## src/rtl/conv_window_buffer_pkg.sv

```systemverilog
// Shared types and constants for the 3x3 convolution window buffer.
package conv_pkg;

    typedef logic [7:0] pixel_t;
    typedef logic [7:0] coef_t;

    localparam int KERNEL_TAPS = 9;
    localparam int COEF_ADDR_W = 4;

endpackage

```

## src/rtl/conv_window_buffer_if.sv

```systemverilog
// Pixel stream, coefficient write port and window/coefficient outputs of conv_window_buffer.
// frame_done exists only when CONV_WIN_FRAME_DONE_EN is defined.
interface conv_window_buffer_if;
    import conv_pkg::*;

    pixel_t                 pix_in;
    logic                   pix_valid;
    logic                   frame_start;
    logic                   coef_we;
    logic [COEF_ADDR_W-1:0] coef_addr;
    coef_t                  coef_data;

    pixel_t X0, X1, X2, X3, X4, X5, X6, X7, X8;
    coef_t  H0, H1, H2, H3, H4, H5, H6, H7, H8;
    logic   win_valid;
`ifdef CONV_WIN_FRAME_DONE_EN
    logic   frame_done;
`endif

    modport master (
        output pix_in, pix_valid, frame_start, coef_we, coef_addr, coef_data,
        input  X0, X1, X2, X3, X4, X5, X6, X7, X8,
        input  H0, H1, H2, H3, H4, H5, H6, H7, H8,
`ifdef CONV_WIN_FRAME_DONE_EN
        input  frame_done,
`endif
        input  win_valid
    );

    modport slave (
        input  pix_in, pix_valid, frame_start, coef_we, coef_addr, coef_data,
        output X0, X1, X2, X3, X4, X5, X6, X7, X8,
        output H0, H1, H2, H3, H4, H5, H6, H7, H8,
`ifdef CONV_WIN_FRAME_DONE_EN
        output frame_done,
`endif
        output win_valid
    );

endinterface

```

## src/rtl/conv_window_buffer_line_buffer.sv

```systemverilog
// One image row of pixel storage: asynchronous read, synchronous write, no reset.
module line_buffer
    import conv_pkg::*;
#(
    parameter int DEPTH = 32,
    parameter int AW    = (DEPTH > 1) ? $clog2(DEPTH) : 1
) (
    input  logic          clk,
    input  logic          we,
    input  logic [AW-1:0] addr,
    input  pixel_t        wdata,
    output pixel_t        rdata
);

    pixel_t mem [DEPTH];

    // Contents are never cleared; the window-valid flag masks stale rows.
    always_ff @(posedge clk) begin
        if (we) begin
            mem[addr] <= wdata;
        end
    end

    assign rdata = mem[addr];

endmodule

```

## src/rtl/conv_window_buffer.sv

```systemverilog
// 3x3 sliding window over a raster pixel stream plus a 9-entry kernel coefficient bank.
// Optional frame_done output enabled by defining CONV_WIN_FRAME_DONE_EN.
module conv_window_buffer
    import conv_pkg::*;
#(
    parameter int IMG_W = 32,
    parameter int IMG_H = 32
) (
    input  logic                 clk,
    input  logic                 rst,
    conv_window_buffer_if.slave  bus
);

    localparam int CW = (IMG_W > 1) ? $clog2(IMG_W) : 1;
    localparam int RW = (IMG_H > 1) ? $clog2(IMG_H) : 1;
    localparam logic [CW-1:0] LAST_COL = CW'(IMG_W - 1);
    localparam logic [RW-1:0] LAST_ROW = RW'(IMG_H - 1);

    logic [CW-1:0] col;
    logic [RW-1:0] row;
    logic [CW-1:0] curCol;
    logic [RW-1:0] curRow;
    logic          accept;
    pixel_t        top;
    pixel_t        mid;
    pixel_t        win [KERNEL_TAPS];
    coef_t         h   [KERNEL_TAPS];
    logic          winValid;

    // frame_start overrides the counters so this pixel lands at (0,0).
    assign accept = bus.pix_valid;
    assign curCol = bus.frame_start ? '0 : col;
    assign curRow = bus.frame_start ? '0 : row;

    line_buffer #(.DEPTH(IMG_W), .AW(CW)) u_line0 (
        .clk   (clk),
        .we    (accept & ~rst),
        .addr  (curCol),
        .wdata (bus.pix_in),
        .rdata (mid)
    );

    line_buffer #(.DEPTH(IMG_W), .AW(CW)) u_line1 (
        .clk   (clk),
        .we    (accept & ~rst),
        .addr  (curCol),
        .wdata (mid),
        .rdata (top)
    );

    always_ff @(posedge clk) begin
        if (rst) begin
            col <= '0;
            row <= '0;
        end else if (accept) begin
            if (curCol == LAST_COL) begin
                col <= '0;
                row <= (curRow == LAST_ROW) ? '0 : curRow + RW'(1);
            end else begin
                col <= curCol + CW'(1);
                row <= curRow;
            end
        end
    end

    // Window shifts left one column per accepted pixel; right column is (top, mid, new pixel).
    always_ff @(posedge clk) begin
        if (rst) begin
            for (int i = 0; i < KERNEL_TAPS; i++) begin
                win[i] <= '0;
            end
            winValid <= 1'b0;
        end else begin
            winValid <= accept && (curRow >= RW'(2)) && (curCol >= CW'(2));
            if (accept) begin
                win[0] <= win[1];
                win[1] <= win[2];
                win[2] <= top;
                win[3] <= win[4];
                win[4] <= win[5];
                win[5] <= mid;
                win[6] <= win[7];
                win[7] <= win[8];
                win[8] <= bus.pix_in;
            end
        end
    end

    always_ff @(posedge clk) begin
        if (rst) begin
            for (int i = 0; i < KERNEL_TAPS; i++) begin
                h[i] <= '0;
            end
        end else if (bus.coef_we) begin
            for (int i = 0; i < KERNEL_TAPS; i++) begin
                if (bus.coef_addr == COEF_ADDR_W'(i)) begin
                    h[i] <= bus.coef_data;
                end
            end
        end
    end

`ifdef CONV_WIN_FRAME_DONE_EN
    logic frameDone;

    always_ff @(posedge clk) begin
        if (rst) begin
            frameDone <= 1'b0;
        end else begin
            frameDone <= accept && (curRow == LAST_ROW) && (curCol == LAST_COL);
        end
    end

    assign bus.frame_done = frameDone;
`endif

    assign bus.X0 = win[0];
    assign bus.X1 = win[1];
    assign bus.X2 = win[2];
    assign bus.X3 = win[3];
    assign bus.X4 = win[4];
    assign bus.X5 = win[5];
    assign bus.X6 = win[6];
    assign bus.X7 = win[7];
    assign bus.X8 = win[8];

    assign bus.H0 = h[0];
    assign bus.H1 = h[1];
    assign bus.H2 = h[2];
    assign bus.H3 = h[3];
    assign bus.H4 = h[4];
    assign bus.H5 = h[5];
    assign bus.H6 = h[6];
    assign bus.H7 = h[7];
    assign bus.H8 = h[8];

    assign bus.win_valid = winValid;

endmodule

```

## src/flat_wrapper.sv

```systemverilog
// flat-port wrapper written by rule: the top's interface ports become plain ports
module conv_window_buffer_flat import conv_pkg::*;
#(
    parameter int IMG_W = 32,
    parameter int IMG_H = 32
)
  (clk, rst, bus_pix_in, bus_pix_valid, bus_frame_start, bus_coef_we, bus_coef_addr, bus_coef_data, bus_X0, bus_X1, bus_X2, bus_X3, bus_X4, bus_X5, bus_X6, bus_X7, bus_X8, bus_H0, bus_H1, bus_H2, bus_H3, bus_H4, bus_H5, bus_H6, bus_H7, bus_H8, bus_win_valid);
  conv_window_buffer_if bus_i ();
  input  logic clk;
  input  logic rst;
  input wire logic [$bits(bus_i.pix_in)-1:0] bus_pix_in;
  input wire logic [$bits(bus_i.pix_valid)-1:0] bus_pix_valid;
  input wire logic [$bits(bus_i.frame_start)-1:0] bus_frame_start;
  input wire logic [$bits(bus_i.coef_we)-1:0] bus_coef_we;
  input wire logic [$bits(bus_i.coef_addr)-1:0] bus_coef_addr;
  input wire logic [$bits(bus_i.coef_data)-1:0] bus_coef_data;
  output wire logic [$bits(bus_i.X0)-1:0] bus_X0;
  output wire logic [$bits(bus_i.X1)-1:0] bus_X1;
  output wire logic [$bits(bus_i.X2)-1:0] bus_X2;
  output wire logic [$bits(bus_i.X3)-1:0] bus_X3;
  output wire logic [$bits(bus_i.X4)-1:0] bus_X4;
  output wire logic [$bits(bus_i.X5)-1:0] bus_X5;
  output wire logic [$bits(bus_i.X6)-1:0] bus_X6;
  output wire logic [$bits(bus_i.X7)-1:0] bus_X7;
  output wire logic [$bits(bus_i.X8)-1:0] bus_X8;
  output wire logic [$bits(bus_i.H0)-1:0] bus_H0;
  output wire logic [$bits(bus_i.H1)-1:0] bus_H1;
  output wire logic [$bits(bus_i.H2)-1:0] bus_H2;
  output wire logic [$bits(bus_i.H3)-1:0] bus_H3;
  output wire logic [$bits(bus_i.H4)-1:0] bus_H4;
  output wire logic [$bits(bus_i.H5)-1:0] bus_H5;
  output wire logic [$bits(bus_i.H6)-1:0] bus_H6;
  output wire logic [$bits(bus_i.H7)-1:0] bus_H7;
  output wire logic [$bits(bus_i.H8)-1:0] bus_H8;
  output wire logic [$bits(bus_i.win_valid)-1:0] bus_win_valid;
  assign bus_i.pix_in = bus_pix_in;
  assign bus_i.pix_valid = bus_pix_valid;
  assign bus_i.frame_start = bus_frame_start;
  assign bus_i.coef_we = bus_coef_we;
  assign bus_i.coef_addr = bus_coef_addr;
  assign bus_i.coef_data = bus_coef_data;
  assign bus_X0 = bus_i.X0;
  assign bus_X1 = bus_i.X1;
  assign bus_X2 = bus_i.X2;
  assign bus_X3 = bus_i.X3;
  assign bus_X4 = bus_i.X4;
  assign bus_X5 = bus_i.X5;
  assign bus_X6 = bus_i.X6;
  assign bus_X7 = bus_i.X7;
  assign bus_X8 = bus_i.X8;
  assign bus_H0 = bus_i.H0;
  assign bus_H1 = bus_i.H1;
  assign bus_H2 = bus_i.H2;
  assign bus_H3 = bus_i.H3;
  assign bus_H4 = bus_i.H4;
  assign bus_H5 = bus_i.H5;
  assign bus_H6 = bus_i.H6;
  assign bus_H7 = bus_i.H7;
  assign bus_H8 = bus_i.H8;
  assign bus_win_valid = bus_i.win_valid;
  conv_window_buffer #(.IMG_W(IMG_W), .IMG_H(IMG_H)) u_core (.clk(clk), .rst(rst), .bus(bus_i));
endmodule
```

## config.mk

```make
export PLATFORM = asap7
export DESIGN_NAME = conv_window_buffer_flat
export DESIGN_NICKNAME = d
export VERILOG_FILES = /design/src/rtl/conv_window_buffer_pkg.sv /design/src/rtl/conv_window_buffer_if.sv /design/src/rtl/conv_window_buffer_line_buffer.sv /design/src/rtl/conv_window_buffer.sv /design/src/flat_wrapper.sv
export SDC_FILE = /design/constraint.sdc
export NUM_CORES = 1
export LEC_CHECK = 0
export BUFFER_PORTS_ARGS = -buffer_cell BUFx2_ASAP7_75t_R
export CORE_MARGIN = 1.5
export CORE_UTILIZATION = 45
export CORNER = BC
export CTS_BUF_LIST = BUFx8_ASAP7_75t_R
export CTS_CLUSTER_SIZE = 25
export DETAILED_ROUTE_END_ITERATION = 7
export HOLD_SLACK_MARGIN = 8.0
export PLACE_DENSITY = 0.61
export SLEW_MARGIN = 20
export SYNTH_ARGS = -nofsm -noshare
export SYNTH_HDL_FRONTEND = slang
export SYNTH_SLANG_ARGS = --single-unit
```

## constraint.sdc

```tcl
# times in ps, capacitances in fF
create_clock -name clk -period 267 [get_ports clk]
set_input_delay 53.4 -clock clk [delete_from_list [all_inputs] [get_ports clk]]
set_output_delay 53.4 -clock clk [all_outputs]
set_load 2 [all_outputs]
```

# After elaboration in Yosys (flattened, before gate mapping)

Memories as Yosys holds them, arrays and structs flattened.
Cells that the tools add are included.

Add/sub/neg operators: 2
Magnitude comparators: 2
Eq/ne operators: 10
Multiplexer cells: 66
Bitwise operators: 20
Reduce and logical (&&, ||, !) cells: 3

Operators with widths:

| cell                                                              | count |
|---|---|
| 2-to-1 mux 8 bit                                                  | 18 |
| 2-to-1 mux 1 bit                                                  | 43 |
| 2-to-1 mux 5 bit                                                  | 5 |
| bitwise OR 1 bit                                                  | 18 |
| == test 4 x 3 -> 1 bit, second input constant                     | 4 |
| adder 5 x 1 -> 5 bit, second input constant                       | 2 |
| == test 5 bit, second input constant                              | 2 |
| greater-or-equal comparator 5 x 2 -> 1 bit, second input constant | 2 |
| == test 4 x 2 -> 1 bit, second input constant                     | 2 |
| == test 4 x 1 -> 1 bit, second input constant                     | 1 |
| == test 4 bit, second input constant                              | 1 |
| zero test 4 bit                                                   | 1 |
| logical AND 1 bit                                                 | 2 |
| AND 1 bit                                                         | 1 |
| inverter 1 bit                                                    | 1 |

Flip-flop bits (word level): 11
RAM bits: 656
Bits of input ports: 25
Word-level logic and storage cells: 110
Memories: 4

Memory list:

| name               | depth | width | rd ports | clocked after memory_dff | write ports | line                                 | text |
|---|---|---|---|---|---|---|---|
| u_core.u_line0.mem | 32    | 8     | 1        | 0                        | 1           | conv_window_buffer_line_buffer.sv:15 | `pixel_t mem [DEPTH];` |
| u_core.u_line1.mem | 32    | 8     | 1        | 0                        | 1           | conv_window_buffer_line_buffer.sv:15 |  |
| u_core.h           | 9     | 8     | 9        | 0                        | 9           | conv_window_buffer.sv:27             | `coef_t h [KERNEL_TAPS];` |
| u_core.win         | 9     | 8     | 9        | 0                        | 9           | conv_window_buffer.sv:26             | `pixel_t win [KERNEL_TAPS];` |

# Longest topological paths before layout

Gate-level depths: netlist of the first run.

Word-level depth: 6
Depth in mapped cells: 10
Depth with buffers taken out: 6

# Hierarchy

From an unflattened synthesis of the first run, not the netlist that was laid out.

Cell total of the unflattened synthesis: 3506
Area total of the unflattened synthesis: 443.042 sq um

By module, submodules not included:

| module                       | times used | cells an instance | area an instance (sq um) |
|---|---|---|---|
| line_buffer (u_core.u_line0) | 1          | 1382              | 174.610 |
| line_buffer (u_core.u_line1) | 1          | 1382              | 174.406 |
| conv_window_buffer           | 1          | 742               | 94.026 |

# Worst setup path after synthesis of the first run

OpenSTA, ideal clock, no wires.

Path kind: input to register
From: in bus_frame_start
To: mem u_core.u_line1.mem[2][5] (netlist bit)
Arrival: 237.0 ps
Slack: 15.0 ps
Cell stages on the path: 10
Cell sequence: BUFx6f -> BUFx12f -> NOR2x1 -> AND2x2 -> BUFx3 -> BUFx4 -> AOI21x1 -> AOI22x1 -> BUFx3 -> AO21x2

Word-level cells in the longest chain between the ends: 2

Ends and longest elaborated chain:

| element              | line                                 | text |
|---|---|---|
| start, declared      | flat_wrapper.sv:13                   | `input wire logic [$bits(bus_i.frame_start)-1:0] bus_frame_start;` |
| 2-to-1 mux 5 bit (*) | conv_window_buffer.sv:32             | `assign curCol = bus.frame_start ? '0 : col;` |
| memory (32 x 8 bit)  | -                                    |  |
| end, declared        | conv_window_buffer_line_buffer.sv:15 |  |

Mark *: on every way between the ends. The rest lies on a longest branch, timed or not.

# Final worst setup path of the first run

From: reg u_core.col[0]
To: mem u_core.u_line1.mem[1][4] (netlist bit)

Word-level cells in the longest chain between the ends: 2

Ends and longest elaborated chain:

| element                | line                     | text |
|---|---|---|
| start, declared        | conv_window_buffer.sv:19 | `logic [CW-1:0] col;` |
| start signal, assigned | conv_window_buffer.sv:60 | `col <= curCol + CW'(1);` |
| 2-to-1 mux 5 bit (*)   | conv_window_buffer.sv:32 |  |
| memory (32 x 8 bit)    | -                        |  |

Marks and branches as above.

==> results of run 1 <==
-- critical path, cell delays in order (launching register included) --
cell and delay (ps):
DFFHQNx3 59, BUFx6f 26, BUFx6f 20, OR3x1 22, OA21x2 13, OA21x2 16, OA211x2 31, AOI22x1 14
BUFx6f 18, AO21x2 19
-- worst paths after layout --
check	to	depth (start not counted)	startpoint	slack (ps)
hold reg to reg	u_core.u_line0.mem[27][5]	1	u_core.u_line0.mem[27][5]	36
hold / removal	u_core.win[5][1]	3	rst	16
setup / recovery	u_core.u_line1.mem[1][4]	9	u_core.col[0]	-9
setup reg to reg	u_core.u_line1.mem[1][4]	9	u_core.col[0]	-9
-- per-layer routing --
metal  vias up  global-route usage  share of wire
M2       16730              0.2667           0.42
M4         210             0.02746           0.10
M5           0             0.01835          0.020
M7           -                   0              0
M6           0                   0              0
M3        1796              0.2054           0.46
M1       11430                   -              -
-- synth_stat cells, drive strengths merged --
| cell type | n |
|---|---|
| XOR2 | 1 |
| NOR2 | 418 |
| AO22 | 1 |
| AO222 | 16 |
| OR4 | 5 |
| AOI21 | 57 |
| AND5 | 1 |
| NOR3 | 1 |
| DFFHQN | 667 |
| AND2 | 121 |
| AOI211 | 1 |
| OAI21 | 33 |
| OR2 | 31 |
| OR3 | 65 |
| AO32 | 26 |
| OA21 | 243 |
| OR5 | 3 |
| NAND2 | 297 |
| OA22 | 8 |
| AOI22 | 48 |
| AND4 | 2 |
| AO221 | 9 |
| AND3 | 64 |
| INV | 182 |
| OAI22 | 24 |
| AOI221 | 8 |
| AO21 | 567 |
| BUF | 293 |
| OA211 | 108 |
-- sequential cells by signal (all words and copies together), names as in the netlist --
register	count
u_core.row	5
u_core.col	5
u_core.bus.win_valid	1
u_core.win	72
u_core.u_line0.mem	256
u_core.h	72
u_core.u_line1.mem	256
-- power groups by stage --
| stage | Combinational (mW) | Clock, mW | Sequential (mW) |
|---|---|---|---|
| 3_3_place_gp | 0.857 | 0 | 4.23 |
| 4_1_cts | 0.868 | 2.95 | 4.11 |
| 3_5_place_dp | 0.863 | 0 | 4.23 |
| 2_1_floorplan | 0.679 | 0 | 4.21 |
| 6_report | 0.877 | 2.92 | 4.11 |
| 5_1_grt | 0.915 | 3.08 | 4.11 |
-- area by class of cell --
cell class,instances,area [µm²],share of cell area
Timing Repair Buffer,372,37.53,0.07907
Multi-Input combinational cell,2158,208.2,0.4387
Clock buffer,88,15.40,0.03244
Clock inverter,49,2.610,0.005499
Inverter,182,7.990,0.01683
Sequential cell,667,194.5,0.4099
Tap cell,286,8.340,0.01757
-- cells by family (layout without fill, tap and decap cells) --
| logic type | count (synthesis) | after routing | share of synthesized area |
|---|---|---|---|
| xor+xnor | 1 | 1 | 0.0003697 |
| buf+inv | 475 | 691 | 0.07189 |
| compound gates | 1149 | 1149 | 0.2750 |
| flops | 667 | 667 | 0.4484 |
| simple gates | 1008 | 1008 | 0.2044 |
-- what timing repair did --
item                                   in CTS  in global routing
endpoints found under the hold margin       6                  0
pin swaps                                   0                  5
gates resized for setup                     2                  8
gates cloned                                0                  3
hold buffers                                1                  0
setup buffers                               2                  1
setup endpoints to repair                  11                175
==> metrics.txt, run 1 <==
status finished, violations left; failing checks setup timing; Net Sw Frac 0.2502; post-synth cell types 37; Psw 1.979 mW; hpwl dp 7.272 mm; Max clock buf depth 3; vias in the first global route 26,450; RSZ-0062 raised after global routing true; Seq pwr share 0.519; max_cap viols 0; row count 114; final hold violations 0; # port buffers 169; startpoint types register; GPL Wtd Cong 0.6129; routed length on M2 4.402 mm; most area-consuming cells after synthesis DFFHQNx1 45%, AO21x1 10%, NOR2x1 8.4%; Via Count 30,160; Antenna diodes 0; final setup violation count 64; Worst Setup End Kind register; full die area 0.001159 mm²; critical path class register to register; initial core utilization 0.4547; most frequent cells in the layout 666 x DFFHQNx1, 493 x AO21x1, 414 x NOR2x1; Final nets 3,485; crit path max fanout 18; CTS tree done; max frequency 3.625 GHz; hold slack 15.96 ps; total power 7.908 mW; Placement Setup Slack -5.550 ps; LEAKAGE 340.2 nW; fin crit share 1.033; Syn Inst Count 3,300; root buffer cell BUFx8; non-filler instance count after layout 3,802; Seq/Total Area, Yosys 0.4484; Routed M4 length 1.107 mm; per-instance average area after synthesis 0.1315 µm²; share of cells above drive strength 1 0.3083; first-pass GRT wire length 15.52 mm; antenna viol nets, final 0; Tot GR Track Use 0.1060; clock skew 7.171 ps; largest net degree at the start of global routing 59; setup tns final -243.3 ps; leading cell type in the layout, fill and taps excluded DFFHQNx1; Slew Limit Headroom 0.5107; clk slew on worst S/H paths 12 ps; Yosys reg bits 667; synth warn 1; filler cell count 4,780; chip width 34.05 µm; drt drc 0; # clock sinks 667; final wirelength 10.59 mm; synthesized area 433.8 µm²; Post-Synthesis Net Count 3,325; total global routing overflow 0; placed insts 3,658; Via density 7.933; Clock Latency Late Sink 73 ps; Hold Path Class primary input to register; Clk pwr share 0.370; worst path arrival time 336 ps; I/O pins 170; DR iter-0 viols 718; Worst IR Drop VDD 0.005807 V; Worst EP required 327 ps; post-synth top area cell DFFHQNx1; P_int 5.929 mW; Placed Instance Area 455.7 µm²; core area 954.1 µm²; Layout area overhead 9.407%; post-route cell area 474.6 µm²; Gate power share 0.111; M3 Routed Length 4.869 mm; Die Y 34.05 µm; CTS buffer count 79; top-area cell type share of the netlist area 0.4484; final number of max-transition violations 0; drt pass-1 iters 5; Slew @ Worst Pin 156.6 ps; power per cell area 16,660 mW/mm²; H-tree depth 3; Layout Utilization 0.4975; final setup margin -8.844 ps; post-layout min period 275.8 ps; WL/cell 2.786 µm
(Power assumes the default switching activity.)
==> inputs of run 2 (changes only) <==
Settings changed: ABC_AREA from default to 1.
==> metrics.txt, run 2 <==
adder-cell share of the synthesized area 0 (unchanged); status finished, violations left (unchanged); drt pass-1 iters 4 (was 5); root buffer cell BUFx8 (unchanged); per-instance average area after synthesis 0.1317 µm² (was 0.1315 µm²); Tot GR Track Use 0.1078 (was 0.1060); Placement Setup Slack -11.02 ps (was -5.550 ps); total power 8.361 mW (was 7.908 mW); DR iter-0 viols 579 (was 718); row count 122 (was 114); FF-to-FF Start u_core.col[0] (unchanged); WL/cell 2.753 µm (was 2.786 µm); Top FF cell, synth DFFHQNx1 (unchanged); crit path max fanout 23 (was 18); Die Y 36.16 µm (was 34.05 µm); total global routing overflow 0 (unchanged); top-area cell type share of the netlist area 0.3930 (was 0.4484); final setup margin -10.10 ps (was -8.844 ps); synthesized area 494.9 µm² (was 433.8 µm²); Hold Path Class primary input to register (unchanged); Antenna diodes 0 (unchanged); Via Count 34,020 (was 30,160); worst path arrival time 345 ps (was 336 ps); Seq/Total Area, Yosys 0.3930 (was 0.4484); post-synth top area cell DFFHQNx1 (unchanged); critical path class register to register (unchanged); fin crit share 1.038 (was 1.033); initial core utilization 0.4538 (was 0.4547); full die area 0.001308 mm² (was 0.001159 mm²); H-tree depth 3 (unchanged); vias in the first global route 30,440 (was 26,450); final number of max-transition violations 0 (unchanged); Worst EP required 335 ps (was 327 ps); RSZ-0062 raised after global routing true (unchanged); FF/Latch Area 194.5 µm² (unchanged); failing checks setup timing (unchanged); hold path start bus_pix_in[5] (was rst); placed insts 4,207 (was 3,658); final hold violations 0 (unchanged); CTS buffer count 80 (was 79); Worst Setup SP u_core.col[0] (unchanged); I/O pins 170 (unchanged); Synth async-reset ratio 0 (unchanged); core area 0.001090 mm² (was 954.1 µm²); final setup violation count 68 (was 64); Slew Limit Headroom 0.5285 (was 0.5107); Clock Latency Late Sink 73 ps (about the same); Worst IR Drop VDD 0.006942 V (was 0.005807 V); filler cell count 5,621 (was 4,780); largest net degree at the start of global routing 62 (was 59); Yosys reg bits 667 (unchanged); hpwl dp 8.260 mm (was 7.272 mm); final wirelength 12.08 mm (was 10.59 mm); Max clock buf depth 3 (unchanged); synth warn 1 (unchanged); post-synth cell types 33 (was 37); drt drc 0 (unchanged); area of the multi-input gates 262.9 µm² (was 208.2 µm²); max frequency 3.609 GHz (was 3.625 GHz); # clock sinks 667 (unchanged); share of cells above drive strength 1 0.2017 (was 0.3083); xor/xnor share of the synthesized area 0 (was 0.0003697); Slew @ Worst Pin 150.9 ps (was 156.6 ps); chip width 36.16 µm (was 34.05 µm); GPL Wtd Cong 0.5656 (was 0.6129); main combinational cell family by area after synthesis compound AO/OA/AOI/OAI gates (unchanged); Post-Synthesis Net Count 3,783 (was 3,325); LEAKAGE 373.8 nW (was 340.2 nW); post-layout min period 277.1 ps (was 275.8 ps); top-count cell post-synth DFFHQNx1 (unchanged); hold slack 19.93 ps (was 15.96 ps); most area-consuming cells after synthesis DFFHQNx1 39%, OAI21x1 12%, AO21x1 10% (was DFFHQNx1 45%, AO21x1 10%, NOR2x1 8.4%); Layout area overhead 11.44% (was 9.407%); # port buffers 169 (unchanged); Via density 7.757 (was 7.933); first-pass GRT wire length 17.88 mm (was 15.52 mm); Commonest cells post-synth 667 x DFFHQNx1, 591 x AO21x1, 514 x OAI21x1 (was 667 x DFFHQNx1, 495 x AO21x1, 415 x NOR2x1); Final nets 4,051 (was 3,485); simple-gate area share of the yosys netlist 0.1968 (was 0.2044); Syn Inst Count 3,758 (was 3,300); power per cell area 15,160 mW/mm² (was 16,660 mW/mm²); non-filler instance count after layout 4,386 (was 3,802); CTS tree done (unchanged); antenna viol nets, final 0 (unchanged); post-synthesis compound-gate area fraction 0.3339 (was 0.2750); most frequent cells in the layout 666 x DFFHQNx1, 591 x AO21x1, 514 x OAI21x1 (was 666 x DFFHQNx1, 493 x AO21x1, 414 x NOR2x1); max_cap viols 0 (unchanged); clk slew on worst S/H paths 12 ps (about the same); Worst Setup End Kind register (unchanged); clock skew 5.590 ps (was 7.171 ps); largest registers u_core.u_line0.mem (256), u_core.u_line1.mem (256) (unchanged); leading cell type in the layout, fill and taps excluded DFFHQNx1 (unchanged); startpoint types register (unchanged)
run 2: power breakdown:
| part | internal (mW) | switching, mW | leakage (nW) |
|---|---|---|---|
| combinational | 0.504 | 0.789 | 269 |
| clock | 1.59 | 1.40 | 15.0 |
| sequential | 3.98 | 0.0891 | 89.5 |
run 2: layout make-up:
type / count / area share
Tap cell: 306 / 0.01618
Multi-Input combinational cell: 2553 / 0.4767
Timing Repair Buffer: 553 / 0.1068
Sequential cell: 667 / 0.3527
Clock inverter: 44 / 0.004415
Clock buffer: 92 / 0.02919
Inverter: 171 / 0.01396
run 2: per-stage QoR:
stage	instance area, µm²	utilization	setup TNS, ps
after floorplan	494.9	-	0
after global placement	526.6	0.4829	-1485
after detailed placement	526.6	0.4829	-1724
after CTS	545.7	0.5005	-1.023
after global routing	551.5	0.5058	-1302
final	551.5	0.5058	-238.3
run 2: worst paths after layout:
| path | to | slack, ps | cells past startpoint |
|---|---|---|---|
| max | u_core.u_line1.mem[5][3] | -10 | 11 |
| min | u_core.win[8][5] | 20 | 2 |
| max reg2reg | u_core.u_line1.mem[5][3] | -10 | 11 |
| min reg2reg | u_core.win[3][0] | 42 | 2 |
run 2: metal layers:
| metal | share of wire | track usage | up-vias | wire (µm) |
|---|---|---|---|---|
| M7 | 0 | 0 | - | 0 |
| M6 | 0.000083 | 0 | 0 | 1 |
| M5 | 0.024 | 0.01702 | 2 | 290 |
| M4 | 0.078 | 0.02487 | 255 | 943 |
| M3 | 0.49 | 0.2198 | 1552 | 5917 |
| M2 | 0.41 | 0.2612 | 19090 | 4923 |
| M1 | - | - | 13120 | - |
run 2: critical path, cell delays in order (launching register included):
cell and delay, ps:
DFFHQNx3 62, NOR2x2 19, BUFx6f 20, NOR2x1 17, OAI21x1 13, AOI21x1 12, OAI21x1 14, AOI21x1 11
BUFx6f 15, BUFx6f 21, OAI21x1 17, NAND2x1 7
run 2: cells by family (layout without fill, tap and decap cells):
kind of cell / after synthesis / in the layout
AOI/OAI and AO/OA: 1557 / 1557
buffers and inverters: 538 / 860
DFF: 667 / 667
and+or+nand+nor: 996 / 996
run 2: repair_timing:
action	in CTS	in global routing
resized for setup	0	47
gates cloned	0	13
pin swaps	0	15
endpoints found under the hold margin	67	0
setup buffers	0	24
hold buffers	8	0
setup endpoints to repair	1	265
